File: src/rtl/axi_lite_pkg.sv
// Shared types and address-decode helper for the AXI-Lite register-file responder.
package axi_lite_pkg;

  typedef enum logic [1:0] {
    OKAY   = 2'b00,
    SLVERR = 2'b10
  } resp_t;

  typedef enum logic [2:0] {
    W_IDLE,
    W_HAVE_AW,
    W_HAVE_W,
    W_COMMIT,
    W_RESP
  } wr_state_t;

  typedef enum logic {
    R_IDLE,
    R_DATA
  } rd_state_t;

  // Word-aligned and inside [base, base + 4*num_regs); the offset form avoids wrap at the top of the map.
  function automatic logic addr_ok(input logic [31:0] addr, input logic [31:0] base,
                                   input int num_regs);
    logic [31:0] span;
    span = 32'(num_regs) << 2;
    return (addr[1:0] == 2'b00) && (addr >= base) && ((addr - base) < span);
  endfunction

endpackage

File: src/rtl/axi_lite_reg_bank.sv
// Register storage: async clear, one byte-enabled write port, one combinational read port.
module axi_lite_reg_bank #(
  parameter int NUM_REGS = 16,
  parameter int IDX_W    = $clog2(NUM_REGS)
) (
  input  logic             clk,
  input  logic             rstn,
  input  logic             we,
  input  logic [IDX_W-1:0] wr_idx,
  input  logic [31:0]      wr_data,
  input  logic [3:0]       wr_strb,
  input  logic [IDX_W-1:0] rd_idx,
  output logic [31:0]      rd_data
);

  logic [31:0] regs [NUM_REGS];

  always_ff @(posedge clk or negedge rstn) begin
    if (!rstn) begin
      for (int i = 0; i < NUM_REGS; i++) regs[i] <= '0;
    end else if (we) begin
      for (int b = 0; b < 4; b++) begin
        if (wr_strb[b]) regs[wr_idx][8*b +: 8] <= wr_data[8*b +: 8];
      end
    end
  end

  assign rd_data = regs[rd_idx];

endmodule

File: src/rtl/axi_lite_regfile_slave.sv
// AXI-Lite responder fronting a word-addressed register bank; independent write and read FSMs.
//   state     | meaning
//   W_IDLE    | waiting for AW and/or W
//   W_HAVE_AW | address held, waiting for W
//   W_HAVE_W  | data held, waiting for AW
//   W_COMMIT  | bank write (if decoded) and response issue at exiting edge
//   W_RESP    | bvalid held until bready
//   R_IDLE    | waiting for AR
//   R_DATA    | rvalid held until rready
module axi_lite_regfile_slave
  import axi_lite_pkg::*;
#(
  parameter int              ADDR_W    = 32,
  parameter int              DATA_W    = 32,
  parameter int              NUM_REGS  = 16,
  parameter logic [ADDR_W-1:0] BASE_ADDR = '0
) (
  input  logic                clk,
  input  logic                rstn,
  input  logic                awvalid,
  input  logic [ADDR_W-1:0]   awaddr,
  output logic                awready,
  input  logic                wvalid,
  input  logic [DATA_W-1:0]   wdata,
  input  logic [DATA_W/8-1:0] wstrb,
  output logic                wready,
  output logic                bvalid,
  output logic [1:0]          bresp,
  input  logic                bready,
  input  logic                arvalid,
  input  logic [ADDR_W-1:0]   araddr,
  output logic                arready,
  output logic                rvalid,
  output logic [DATA_W-1:0]   rdata,
  output logic [1:0]          rresp,
  input  logic                rready
);

  localparam int IDX_W = $clog2(NUM_REGS);

  wr_state_t           wr_state;
  rd_state_t           rd_state;
  logic [ADDR_W-1:0]   aw_addr_q;
  logic [DATA_W-1:0]   w_data_q;
  logic [DATA_W/8-1:0] w_strb_q;

  logic aw_hs, w_hs, ar_hs;
  logic aw_ok, ar_ok;
  logic bank_we;
  logic [IDX_W-1:0]  wr_idx, rd_idx;
  logic [DATA_W-1:0] bank_rd_data;

  assign aw_hs   = awvalid && awready;
  assign w_hs    = wvalid && wready;
  assign ar_hs   = arvalid && arready;
  assign aw_ok   = addr_ok(aw_addr_q, BASE_ADDR, NUM_REGS);
  assign ar_ok   = addr_ok(araddr, BASE_ADDR, NUM_REGS);
  assign wr_idx  = IDX_W'((aw_addr_q - BASE_ADDR) >> 2);
  assign rd_idx  = IDX_W'((araddr - BASE_ADDR) >> 2);
  assign bank_we = (wr_state == W_COMMIT) && aw_ok;

  axi_lite_reg_bank #(
    .NUM_REGS (NUM_REGS),
    .IDX_W    (IDX_W)
  ) u_bank (
    .clk     (clk),
    .rstn    (rstn),
    .we      (bank_we),
    .wr_idx  (wr_idx),
    .wr_data (w_data_q),
    .wr_strb (w_strb_q),
    .rd_idx  (rd_idx),
    .rd_data (bank_rd_data)
  );

  always_ff @(posedge clk or negedge rstn) begin
    if (!rstn) begin
      wr_state  <= W_IDLE;
      awready   <= 1'b0;
      wready    <= 1'b0;
      bvalid    <= 1'b0;
      bresp     <= OKAY;
      aw_addr_q <= '0;
      w_data_q  <= '0;
      w_strb_q  <= '0;
    end else begin
      // Ready is only high in accepting states, so capture can sit outside the case.
      if (aw_hs) aw_addr_q <= awaddr;
      if (w_hs) begin
        w_data_q <= wdata;
        w_strb_q <= wstrb;
      end
      unique case (wr_state)
        W_IDLE: begin
          if (aw_hs && w_hs) begin
            wr_state <= W_COMMIT;
            awready  <= 1'b0;
            wready   <= 1'b0;
          end else if (aw_hs) begin
            wr_state <= W_HAVE_AW;
            awready  <= 1'b0;
            wready   <= 1'b1;
          end else if (w_hs) begin
            wr_state <= W_HAVE_W;
            awready  <= 1'b1;
            wready   <= 1'b0;
          end else begin
            awready  <= 1'b1;
            wready   <= 1'b1;
          end
        end
        W_HAVE_AW: begin
          if (w_hs) begin
            wr_state <= W_COMMIT;
            wready   <= 1'b0;
          end
        end
        W_HAVE_W: begin
          if (aw_hs) begin
            wr_state <= W_COMMIT;
            awready  <= 1'b0;
          end
        end
        W_COMMIT: begin
          wr_state <= W_RESP;
          bvalid   <= 1'b1;
          bresp    <= aw_ok ? OKAY : SLVERR;
        end
        W_RESP: begin
          if (bready) begin
            wr_state <= W_IDLE;
            bvalid   <= 1'b0;
            awready  <= 1'b1;
            wready   <= 1'b1;
          end
        end
        default: wr_state <= W_IDLE;
      endcase
    end
  end

  // Read data comes from the pre-edge bank contents, so a read on a commit edge sees the old value.
  always_ff @(posedge clk or negedge rstn) begin
    if (!rstn) begin
      rd_state <= R_IDLE;
      arready  <= 1'b0;
      rvalid   <= 1'b0;
      rdata    <= '0;
      rresp    <= OKAY;
    end else begin
      unique case (rd_state)
        R_IDLE: begin
          if (ar_hs) begin
            rd_state <= R_DATA;
            arready  <= 1'b0;
            rvalid   <= 1'b1;
            rdata    <= ar_ok ? bank_rd_data : '0;
            rresp    <= ar_ok ? OKAY : SLVERR;
          end else begin
            arready  <= 1'b1;
          end
        end
        R_DATA: begin
          if (rready) begin
            rd_state <= R_IDLE;
            rvalid   <= 1'b0;
            arready  <= 1'b1;
          end
        end
        default: rd_state <= R_IDLE;
      endcase
    end
  end

endmodule

File: config.mk
export PLATFORM = asap7
export DESIGN_NAME = axi_lite_regfile_slave
export DESIGN_NICKNAME = d
export VERILOG_FILES = /design/src/rtl/axi_lite_pkg.sv /design/src/rtl/axi_lite_reg_bank.sv /design/src/rtl/axi_lite_regfile_slave.sv
export SDC_FILE = /design/constraint.sdc
export NUM_CORES = 1
export LEC_CHECK = 0
export BUFFER_PORTS_ARGS = -buffer_cell BUFx2_ASAP7_75t_R
export CAP_MARGIN = 20
export CORE_UTILIZATION = 65
export CORNER = WC
export CTS_CLUSTER_DIAMETER = 10
export CTS_CLUSTER_SIZE = 20
export DETAILED_ROUTE_END_ITERATION = 10
export GPL_TIMING_DRIVEN = 0
export PLACE_DENSITY_LB_ADDON = 0.25
export SETUP_SLACK_MARGIN = 15.0
export SYNTH_ARGS = -nofsm -noshare
export SYNTH_HDL_FRONTEND = slang
export SYNTH_HIERARCHICAL = 1
export SYNTH_MINIMUM_KEEP_SIZE = 0
export SYNTH_SLANG_ARGS = --single-unit
File: constraint.sdc
# times in ps, capacitances in fF
create_clock -name clk -period 830 [get_ports clk]
set_input_delay 83 -clock clk [delete_from_list [all_inputs] [get_ports clk]]
set_output_delay 83 -clock clk [all_outputs]
set_load 2 [all_outputs]
==> flow_summary.json, run 1 <==
{
  "clockBufferDepth": 3,
  "die_area_sq_um": 847,
  "grt_pass1_vias": 30600,
  "h-tree-depth": 2,
  "ir_worst_vdd_v": 0.00334,
  "crit_family": "simple AND/OR/NAND/NOR gates",
  "drt-initial-drc-count": 1270,
  "rr_startpoint": "wr_state[1]",
  "arrival_ps": 785,
  "die_x_um": 29.1,
  "p_clk_share_pct": 34.3,
  "grt_usage_pct": 17.2,
  "path_clk_slew_ps": 23,
  "nets": 4330,
  "synth_ff_type": "DFFASRHQNx1",
  "worstSetupEndpointType": "register",
  "cts_resized": 0,
  "finalClockSkew_ps": 16.1,
  "slowest_stage": "DFFASRHQNx1",
  "postRouteAntennaNets": 0,
  "netSwitchingFraction_pct": 39.3,
  "core_region_area_sq_um": 730,
  "p_leak_nw": 6300,
  "setup_tns_ps": 0,
  "crit_path_cell_trace": "INVx1 -> AND3x1 -> AND5x1 -> BUFx12f -> NAND2x2 -> BUFx6f -> OR4x1 -> BUFx3 -> BUFx4f -> NAND2x1 -> OA21x2",
  "synth_top_area_share_pct": 49.5,
  "synth_cells": 3271,
  "critPathKind": "reg -> reg",
  "port_buffers": 144,
  "m2_length_mm": 3.47,
  "final.min_clock_period_ps": 687,
  "rows": 100,
  "totalPowerFinal_mw": 1.40,
  "status": "finished, final reports clean",
  "grt_pass1_wl_mm": 18.2,
  "mappedNetlistArea_sq_um": 477,
  "synthToLayoutAreaGrowth_pct": 15.1,
  "hold_path.startpoint": "wdata[29]",
  "place_congestion": 0.629,
  "synth_area_leaders": "DFFASRHQNx1, NAND2x1, OA21x2, OA211x2, INVx1",
  "ys_types": 33,
  "hold_class": "in -> reg",
  "hpwl_mm": 9.08,
  "relSlewSlack_pct": 41.2,
  "worst_setup_path_start_kind": "register",
  "rsz0062_at_grt": "no",
  "cts.sinks": 623,
  "p_seq_share_pct": 35.9,
  "cts_root_buf": "BUFx8",
  "cts_tree": "built",
  "vias_per_cell": 7.98,
  "routed.top_layer": "M7",
  "cp-startpoint": "wr_state[1]",
  "grt_overflow": 0,
  "antenna_cells": 0,
  "critical_path_required_ps": 927,
  "post_synth.cell_area_avg_sq_um": 0.146,
  "crit_buf_inv": 5,
  "ys_warn_count": 33,
  "ys_ff_latch": 623,
  "p_int_mw": 0.846,
  "yosysTopAreaCell": "DFFASRHQNx1",
  "wl_m4_mm": 2.48,
  "drv_slew": 0,
  "ios": 148,
  "critPathMaxFanout": 10,
  "p_comb_share_pct": 29.8,
  "cts_made_buffers": 37,
  "hold_viol": 0,
  "remaining_drc_errors": 0,
  "p_sw_mw": 0.551,
  "cap_violations": 0,
  "die_h_um": 29.1,
  "dr.pass1.iters": 4,
  "ys_seq_area_share_pct": 49.5,
  "max_freq_mhz": 1450,
  "report.final.setup_viol": 0,
  "max_stage_delay_ps": 123,
  "grt_max_degree": 75,
  "worstMarginPinSlew_ps": 188,
  "drive_above_1_share_pct": 33.6,
  "synthArstFlopShare_pct": 100,
  "wl_mm": 12.5,
  "routedWlPerCell_um": 2.79,
  "power.density_nw_per_um2": 2550,
  "start_util_pct": 65.4,
  "fin_crit_sh_pct": 82.8,
  "clk_latency_ps": 139,
  "postCtsSetupBuffers": 0,
  "num_vias": 35700,
  "wl_m3_mm": 6.11
}
==> flip-flops by register name (all words and copies together) (netlist names) <==
signal,count
arready,1
aw_addr_q,32
awready,1
bresp,1
bvalid,1
rd_state,1
rdata,32
rresp,1
rvalid,1
u_bank/regs,512
w_data_q,32
w_strb_q,4
wr_state,3
wready,1
==> cells in the mapped netlist (4+ instances only) <==
cell type    instances
OR4x1               28
NOR2x1             190
OR5x1               46
OR5x2                5
AND5x1               4
BUFx6f              60
BUFx4f              19
AND3x1              17
BUFx3               70
OR3x1               13
OA211x2            256
AND2x4               4
AND4x1               7
DFFASRHQNx1        623
AO21x2               4
NAND2x1            651
OA21x2             395
AO21x1             187
INVx1              381
BUFx12f             20
NAND2x2              4
OR2x2                5
OAI21x1             33
BUFx2              136
AND2x2              37
OA33x2              64
==> kinds of logic after synthesis <==
kind of cell           count (synthesis)  share of synthesized area [%]
AOI/OAI and AO/OA                    942                           21.0
buffers and inverters                688                           10.3
DFF                                  623                           49.5
other                                  3                         0.0275
and+or+nand+nor                     1015                           19.2
==> area by class of cell <==
| type | count | area, sq um |
|---|---|---|
| flip-flops and latches | 623 | 236 |
| repair buffers | 291 | 25.0 |
| plain buffers | 305 | 32.3 |
| clock buffers | 42 | 12.2 |
| fillers | 3662 | 181 |
| multi-input cells | 1957 | 192 |
| inverters | 383 | 16.8 |
| clock inverters | 2 | 0.467 |
| well taps | 251 | 7.32 |
| tie cells | 625 | 27.3 |
==> stage by stage <==
step,std cells,utilization (%),worst slack (ps),hold slack [ps],area [sq um]
2_1_floorplan,3893,-,246,54.8,505
3_3_place_gp,4288,71.5,-1251,81.9,522
3_5_place_dp,4298,72.1,171,81.7,527
4_1_cts,4467,75.1,158,0.187,549
5_1_grt,4479,75.2,133,0.505,550
6_report,4479,75.2,143,7.82,550
==> power by group through the flow <==
stage	clock [mW]	combinational, mW	sequential [mW]
global route	0.497	0.428	0.506
finish	0.482	0.418	0.504
detailed placement	0	0.394	0.511
global placement	0	0.385	0.513
CTS	0.477	0.404	0.503
floorplan	0	0.279	0.506
==> final timing paths <==
kind	endpoint	slack [ps]	cells past startpoint
setup reg to reg	u_bank/regs[438]	143	11
setup / recovery	u_bank/regs[438]	143	11
min in group asynchronous	u_bank/regs[54]	15	4
max in group asynchronous	u_bank/regs[194]	496	7
hold / removal	w_data_q[29]	8	3
hold reg to reg	rdata[19]	82	1
==> repair_timing <==
action,in CTS,in global routing
hold endpoints to repair,201,12
hold buffers,125,12
setup endpoints to repair,0,0
==> routing by layer <==
metal / global-route usage [%] / vias up
M1: - / 12100
M2: 40.0 / 19400
M3: 35.2 / 3887
M4: 6.17 / 374
M5: 3.54 / 25
M6: 0 / 2
M7: 0.111 / -
==> layout by cell type, fill, tap and decap left out, drive strengths merged, types with 4 or more instances in the layout <==
| master | instances |
|---|---|
| NAND2 | 655 |
| BUF | 638 |
| OA33 | 64 |
| AND5 | 4 |
| OR5 | 51 |
| AND4 | 9 |
| OA21 | 395 |
| OR2 | 5 |
| DFFASRHQN | 623 |
| NOR2 | 190 |
| OR4 | 30 |
| AO21 | 191 |
| TIEHI | 623 |
| OA211 | 256 |
| AND2 | 41 |
| AND3 | 17 |
| OAI21 | 33 |
| OR3 | 13 |
| INV | 384 |
==> tightest hold or removal path, stage by stage <==
cell and delay, ps:
BUFx2 23, BUFx2 27, AO21x1 31
No activity file was read; power rests on OpenSTA's default activity.
==> run 2, diff against run 1 <==
Settings changed: ABC_AREA from default to 1, CORE_UTILIZATION 65 to 62.
Clock period 830 ps to 708 ps, I/O delays scaled along.
==> flow_summary.json, run 2 <==
{
  "status": "finished, final reports clean",
  "crit_top_cell": "NAND2x1",
  "rows": 104,
  "worstMarginPinSlew_ps": 191,
  "ys_ff_latch": 623,
  "port_buffers": 142,
  "synthToLayoutAreaGrowth_pct": 13.9,
  "synthArstFlopShare_pct": 100,
  "grt_pass1_vias": 31200,
  "finalClockSkew_ps": 13.2,
  "power.density_nw_per_um2": 2380,
  "final_cell_mix": "DFFASRHQNx1, TIEHIx1, NOR2x1",
  "relSlewSlack_pct": 40.2,
  "netSwitchingFraction_pct": 34.7,
  "ys_seq_area_share_pct": 47.3,
  "worst_setup_path_start_kind": "register",
  "mappedNetlistArea_sq_um": 500,
  "clk_latency_ps": 136,
  "p_comb_share_pct": 22.3,
  "rsz0062_at_grt": "no",
  "ir_worst_vdd_v": 0.00154,
  "routedWlPerCell_um": 2.99,
  "multi_input_area_sq_um": 227,
  "drt-initial-drc-count": 974,
  "ios": 148,
  "dpl.cell_count": 4387,
  "ctsHoldBuffers": 112,
  "worstSetupEndpointType": "register",
  "clockBufferDepth": 3,
  "wl_m3_mm": 6.74,
  "nets": 4384,
  "post_synth.cell_area_avg_sq_um": 0.149,
  "vias_per_cell": 7.94,
  "fin_crit_sh_pct": 94.5,
  "cap_violations": 0,
  "totalPowerFinal_mw": 1.35,
  "synth_top_area_share_pct": 47.3,
  "holdPathStages": 5,
  "wl_m4_mm": 2.62,
  "instances_no_fill": 4539,
  "grt_max_degree": 75,
  "max_stage_delay_ps": 122,
  "die_area_sq_um": 923,
  "cts_resized": 0,
  "hold_class": "in -> reg",
  "drv_slew": 0,
  "fillCellCount": 4058,
  "regArea_sq_um": 236,
  "synth_commonest_cells": "DFFASRHQNx1, NOR2x1, AO21x1",
  "cts_tree": "built",
  "antenna_cells": 0,
  "core_region_area_sq_um": 796,
  "critPathMaxFanout": 10,
  "synth_area_leaders": "DFFASRHQNx1, NOR2x1, AO21x1, AOI21x1, NAND2x1",
  "max_freq_mhz": 1500,
  "h-tree-depth": 2,
  "postRouteAntennaNets": 0,
  "report.final.setup_viol": 0,
  "setup_ws_ps": 39.2,
  "place_congestion": 0.647,
  "crit_path_cell_trace": "INVx1 -> AND3x1 -> NAND2x1 -> NOR2x1 -> AND2x2 -> NAND2x1 -> INVx2 -> BUFx4f -> NAND2x2 -> BUFx6f -> NAND2x1 -> OA21x2",
  "start_util_pct": 62.8,
  "dr.pass1.iters": 4,
  "ys_types": 31,
  "die_h_um": 30.4,
  "p_clk_share_pct": 40.1,
  "m2_length_mm": 3.78,
  "grt_pass1_wl_mm": 19.5,
  "dpl_worst_slack_ps": 69.6,
  "critPathKind": "reg -> reg",
  "cts.sinks": 623,
  "final.min_clock_period_ps": 669,
  "synth_most_common_cell": "DFFASRHQNx1",
  "p_int_mw": 0.877,
  "reg2reg_depth": 12,
  "yosysTopAreaCell": "DFFASRHQNx1",
  "grt_overflow": 0,
  "grt_usage_pct": 17.4,
  "wl_mm": 13.6,
  "drive_above_1_share_pct": 20.4,
  "path_clk_slew_ps": 23,
  "p_sw_mw": 0.469,
  "p_seq_share_pct": 37.6,
  "postCtsSetupBuffers": 0,
  "arrival_ps": 766,
  "die_x_um": 30.4,
  "synth_cells": 3352,
  "hpwl_mm": 9.60,
  "cts_made_buffers": 37,
  "synth_ff_type": "DFFASRHQNx1",
  "p_leak_nw": 6410,
  "regMostFlops": "u_bank/regs",
  "largest_reg_flops": 512,
  "cts_root_buf": "BUFx8",
  "remaining_drc_errors": 0,
  "critical_path_required_ps": 805,
  "ys_warn_count": 33,
  "num_vias": 36000,
  "hold_viol": 0,
  "slowest_stage": "DFFASRHQNx1"
}
## run 2: power groups by stage
stage	clock, mW	sequential [mW]	combinational (mW)
after global routing	0.561	0.511	0.314
after global placement	0	0.522	0.281
after floorplan	0	0.518	0.204
after CTS	0.536	0.510	0.298
after detailed placement	0	0.520	0.291
final	0.542	0.509	0.302
## run 2: critical path: cells and delay by family (launching register included)
kind | cells | cell delay (ps)
AO/OA/AOI/OAI | 1 | 35
buffers and inverters | 4 | 189
AND/OR/NAND/NOR | 7 | 262
flip-flops | 1 | 122
## run 2: final timing paths
path                              from                to  slack, ps
hold / removal                  rready           arready          6
min in group asynchronous         rstn  u_bank/regs[173]         16
setup / recovery           wr_state[0]  u_bank/regs[398]         39
max in group asynchronous         rstn  u_bank/regs[482]        345
hold reg to reg            w_strb_q[1]       w_strb_q[1]        103
setup reg to reg           wr_state[0]  u_bank/regs[398]         39
## run 2: cell families (layout without fill, tap and decap cells)
family          after synthesis  count (layout)  synth area share, %
compound gates             1176            1176                 23.9
simple gates               1183            1183                 21.5
flops                       623             623                 47.3
buf+inv                     367             671                 7.25
other cells                   3             625               0.0263
## run 2: per-stage QoR
stage	setup TNS (ps)	area [sq um]	hold WS, ps	util (%)
final	0	569	6.24	71.5
after global routing	0	569	4.37	71.5
after CTS	0	569	2.80	71.5
after detailed placement	0	549	101	69.0
after global placement	-831304	545	101	68.4
after floorplan	0	527	42.6	-
## run 2: final cells by class
type	instances	share of cell area, %
clock buffers	39	2.00
inverters	110	0.902
repair buffers	264	4.02
plain buffers	257	5.46
tie cells	625	4.80
clock inverters	1	0.0333
well taps	261	1.34
flip-flops and latches	623	41.5
multi-input cells	2359	39.9
## run 2: routing by layer
layer	vias to the layer above	part of all wire [%]	track usage, %
M7	-	0	0
M6	0	0.022	0
M5	6	3.2	3.70
M1	12200	-	-
M4	300	19	7.21
M3	3622	50	35.9
M2	19900	28	38.8
==> run 3, diff against run 2 <==
--- a/config.mk
+++ b/config.mk
@@ -10,3 +10,3 @@
 export CAP_MARGIN = 20
-export CORE_UTILIZATION = 62
+export CORE_UTILIZATION = 40
 export CORNER = WC
--- a/constraint.sdc
+++ b/constraint.sdc
@@ -4,2 +4,2 @@
 set_output_delay 70.8 -clock clk [all_outputs]
-set_load 2 [all_outputs]
+set_load 1 [all_outputs]
==> flow_summary.json, run 3 (synthesis results as in run 2) <==
{
  "final.min_clock_period_ps": 658,
  "nets": 4442,
  "p_leak_nw": 6520,
  "grt_usage_pct": 12.6,
  "worstSetupEndpointType": "register",
  "wl_m3_mm": 7.04,
  "die_area_sq_um": 1390,
  "p_comb_share_pct": 21.0,
  "power.density_nw_per_um2": 2470,
  "setup_tns_ps": 0,
  "dr.pass1.iters": 4,
  "place_congestion": 0.613,
  "final_cell_mix": "DFFASRHQNx1, TIEHIx1, NOR2x1",
  "worstMarginPinSlew_ps": 185,
  "path_clk_slew_ps": 22,
  "hold_class": "in -> reg",
  "drv_slew": 0,
  "rsz0062_at_grt": "no",
  "clockBufferDepth": 3,
  "setup_ws_ps": 50.3,
  "report.final.setup_viol": 0,
  "slowest_stage": "DFFASRHQNx1",
  "status": "finished, final reports clean",
  "wl_mm": 14.9,
  "dpl.cell_count": 4452,
  "core_region_area_sq_um": 1240,
  "fillCellCount": 6319,
  "die_x_um": 37.3,
  "wl_m4_mm": 2.14,
  "max_freq_mhz": 1520,
  "largest_reg_flops": 512,
  "postRouteAntennaNets": 0,
  "cap_violations": 0,
  "instances_no_fill": 4676,
  "routedWlPerCell_um": 3.18,
  "grt_pass1_wl_mm": 20.8,
  "crit_family": "simple AND/OR/NAND/NOR gates",
  "grt_overflow": 0,
  "antenna_cells": 0,
  "p_seq_share_pct": 35.7,
  "die_h_um": 37.3,
  "worst_setup_path_start_kind": "register",
  "m2_length_mm": 5.40,
  "cts_resized": 0,
  "postCtsSetupBuffers": 0,
  "hpwl_mm": 10.5,
  "netSwitchingFraction_pct": 34.1,
  "cts_made_buffers": 39,
  "regMostFlops": "u_bank/regs",
  "h-tree-depth": 2,
  "relSlewSlack_pct": 42.2,
  "max_stage_delay_ps": 119,
  "remaining_drc_errors": 0,
  "critPathMaxFanout": 10,
  "crit_path_cell_trace": "INVx1 -> AND3x1 -> NAND2x1 -> NOR2x1 -> AND2x2 -> NAND2x1 -> INVx2 -> BUFx6f -> NAND2x2 -> BUFx3 -> NAND2x1 -> OA21x2",
  "grt_pass1_vias": 30400,
  "drive_above_1_share_pct": 21.7,
  "critPathKind": "reg -> reg",
  "hold_viol": 0,
  "critical_path_required_ps": 811,
  "crit_buf_inv": 4,
  "hold_ws_ps": 13.9,
  "p_int_mw": 0.933,
  "p_sw_mw": 0.487,
  "ios": 148,
  "ir_worst_vdd_v": 0.00152,
  "cts.sinks": 623,
  "grt_max_degree": 71,
  "drt-initial-drc-count": 757,
  "num_vias": 36400,
  "clk_latency_ps": 144,
  "finalClockSkew_ps": 15.4,
  "cts_tree": "built",
  "start_util_pct": 40.3,
  "cts_root_buf": "BUFx8",
  "arrival_ps": 761,
  "rows": 130,
  "vias_per_cell": 7.78,
  "port_buffers": 142,
  "p_clk_share_pct": 43.3,
  "crit_top_cell": "NAND2x1",
  "fin_crit_sh_pct": 92.9,
  "dpl_worst_slack_ps": 63.2,
  "synthToLayoutAreaGrowth_pct": 15.7
}
[run 3: cell count changes in the layout (fill, tap and decap cells not counted), moves of 2 or more]
| cell | change |
|---|---|
| BUFx2 | +60 |
| BUFx16f | +3 |
| BUFx8 | +3 |
| CKINVDCx8 | +2 |
| INVx6 | +2 |
[run 3: layout make-up]
class,count,area [sq um],area share [%]
plain buffers,257,31.1,5.38
clock inverters,5,0.962,0.166
flip-flops and latches,623,236,40.9
repair buffers,320,27.1,4.68
clock buffers,51,13.7,2.37
tie cells,625,27.3,4.73
inverters,110,5.13,0.888
well taps,326,9.51,1.64
multi-input cells,2359,227,39.3
[run 3: path summary, 6_finish.rpt]
path | startpoint | endpoint | slack, ps | cells after the start
setup / recovery | wr_state[0] | u_bank/regs[348] | 50 | 12
hold / removal | awvalid | wr_state[1] | 14 | 4
setup reg to reg | wr_state[0] | u_bank/regs[348] | 50 | 12
hold reg to reg | bvalid | bvalid | 102 | 2
max in group asynchronous | rstn | rdata[5] | 274 | 10
min in group asynchronous | rstn | w_data_q[9] | 30 | 5
[run 3: per-stage QoR]
step / utilization [%] / total power, mW / cell area, sq um
floorplan: - / 0.713 / 527
global placement: 44.1 / 0.803 / 547
detailed placement: 44.5 / 0.808 / 551
CTS: 46.6 / 1.43 / 578
global route: 46.6 / 1.47 / 578
finish: 46.6 / 1.43 / 578
[run 3: power by group through the flow]
stage | Clock (mW) | Sequential [mW] | Combinational, mW
after floorplan | 0 | 0.518 | 0.195
after CTS | 0.620 | 0.510 | 0.298
after global routing | 0.645 | 0.510 | 0.314
after global placement | 0 | 0.523 | 0.280
final | 0.618 | 0.509 | 0.300
after detailed placement | 0 | 0.520 | 0.288
[run 3: tightest hold or removal path, stage by stage]
cell     delay (ps)
BUFx2            30
NAND2x2          31
NAND2x2          30
OAI21x1          13
[run 3: routing by layer]
metal	GRT usage, %	vias up	share of wire, %
M1	-	12300	-
M2	30.7	21000	36
M3	24.8	2893	47
M4	4.53	185	14
M5	1.82	4	1.9
M6	0	0	0.027
M7	0	-	0
[run 3: what timing repair did]
action / in CTS / in global routing
setup endpoints to repair: 0 / 0
hold endpoints to repair: 202 / 7
hold buffers: 161 / 7
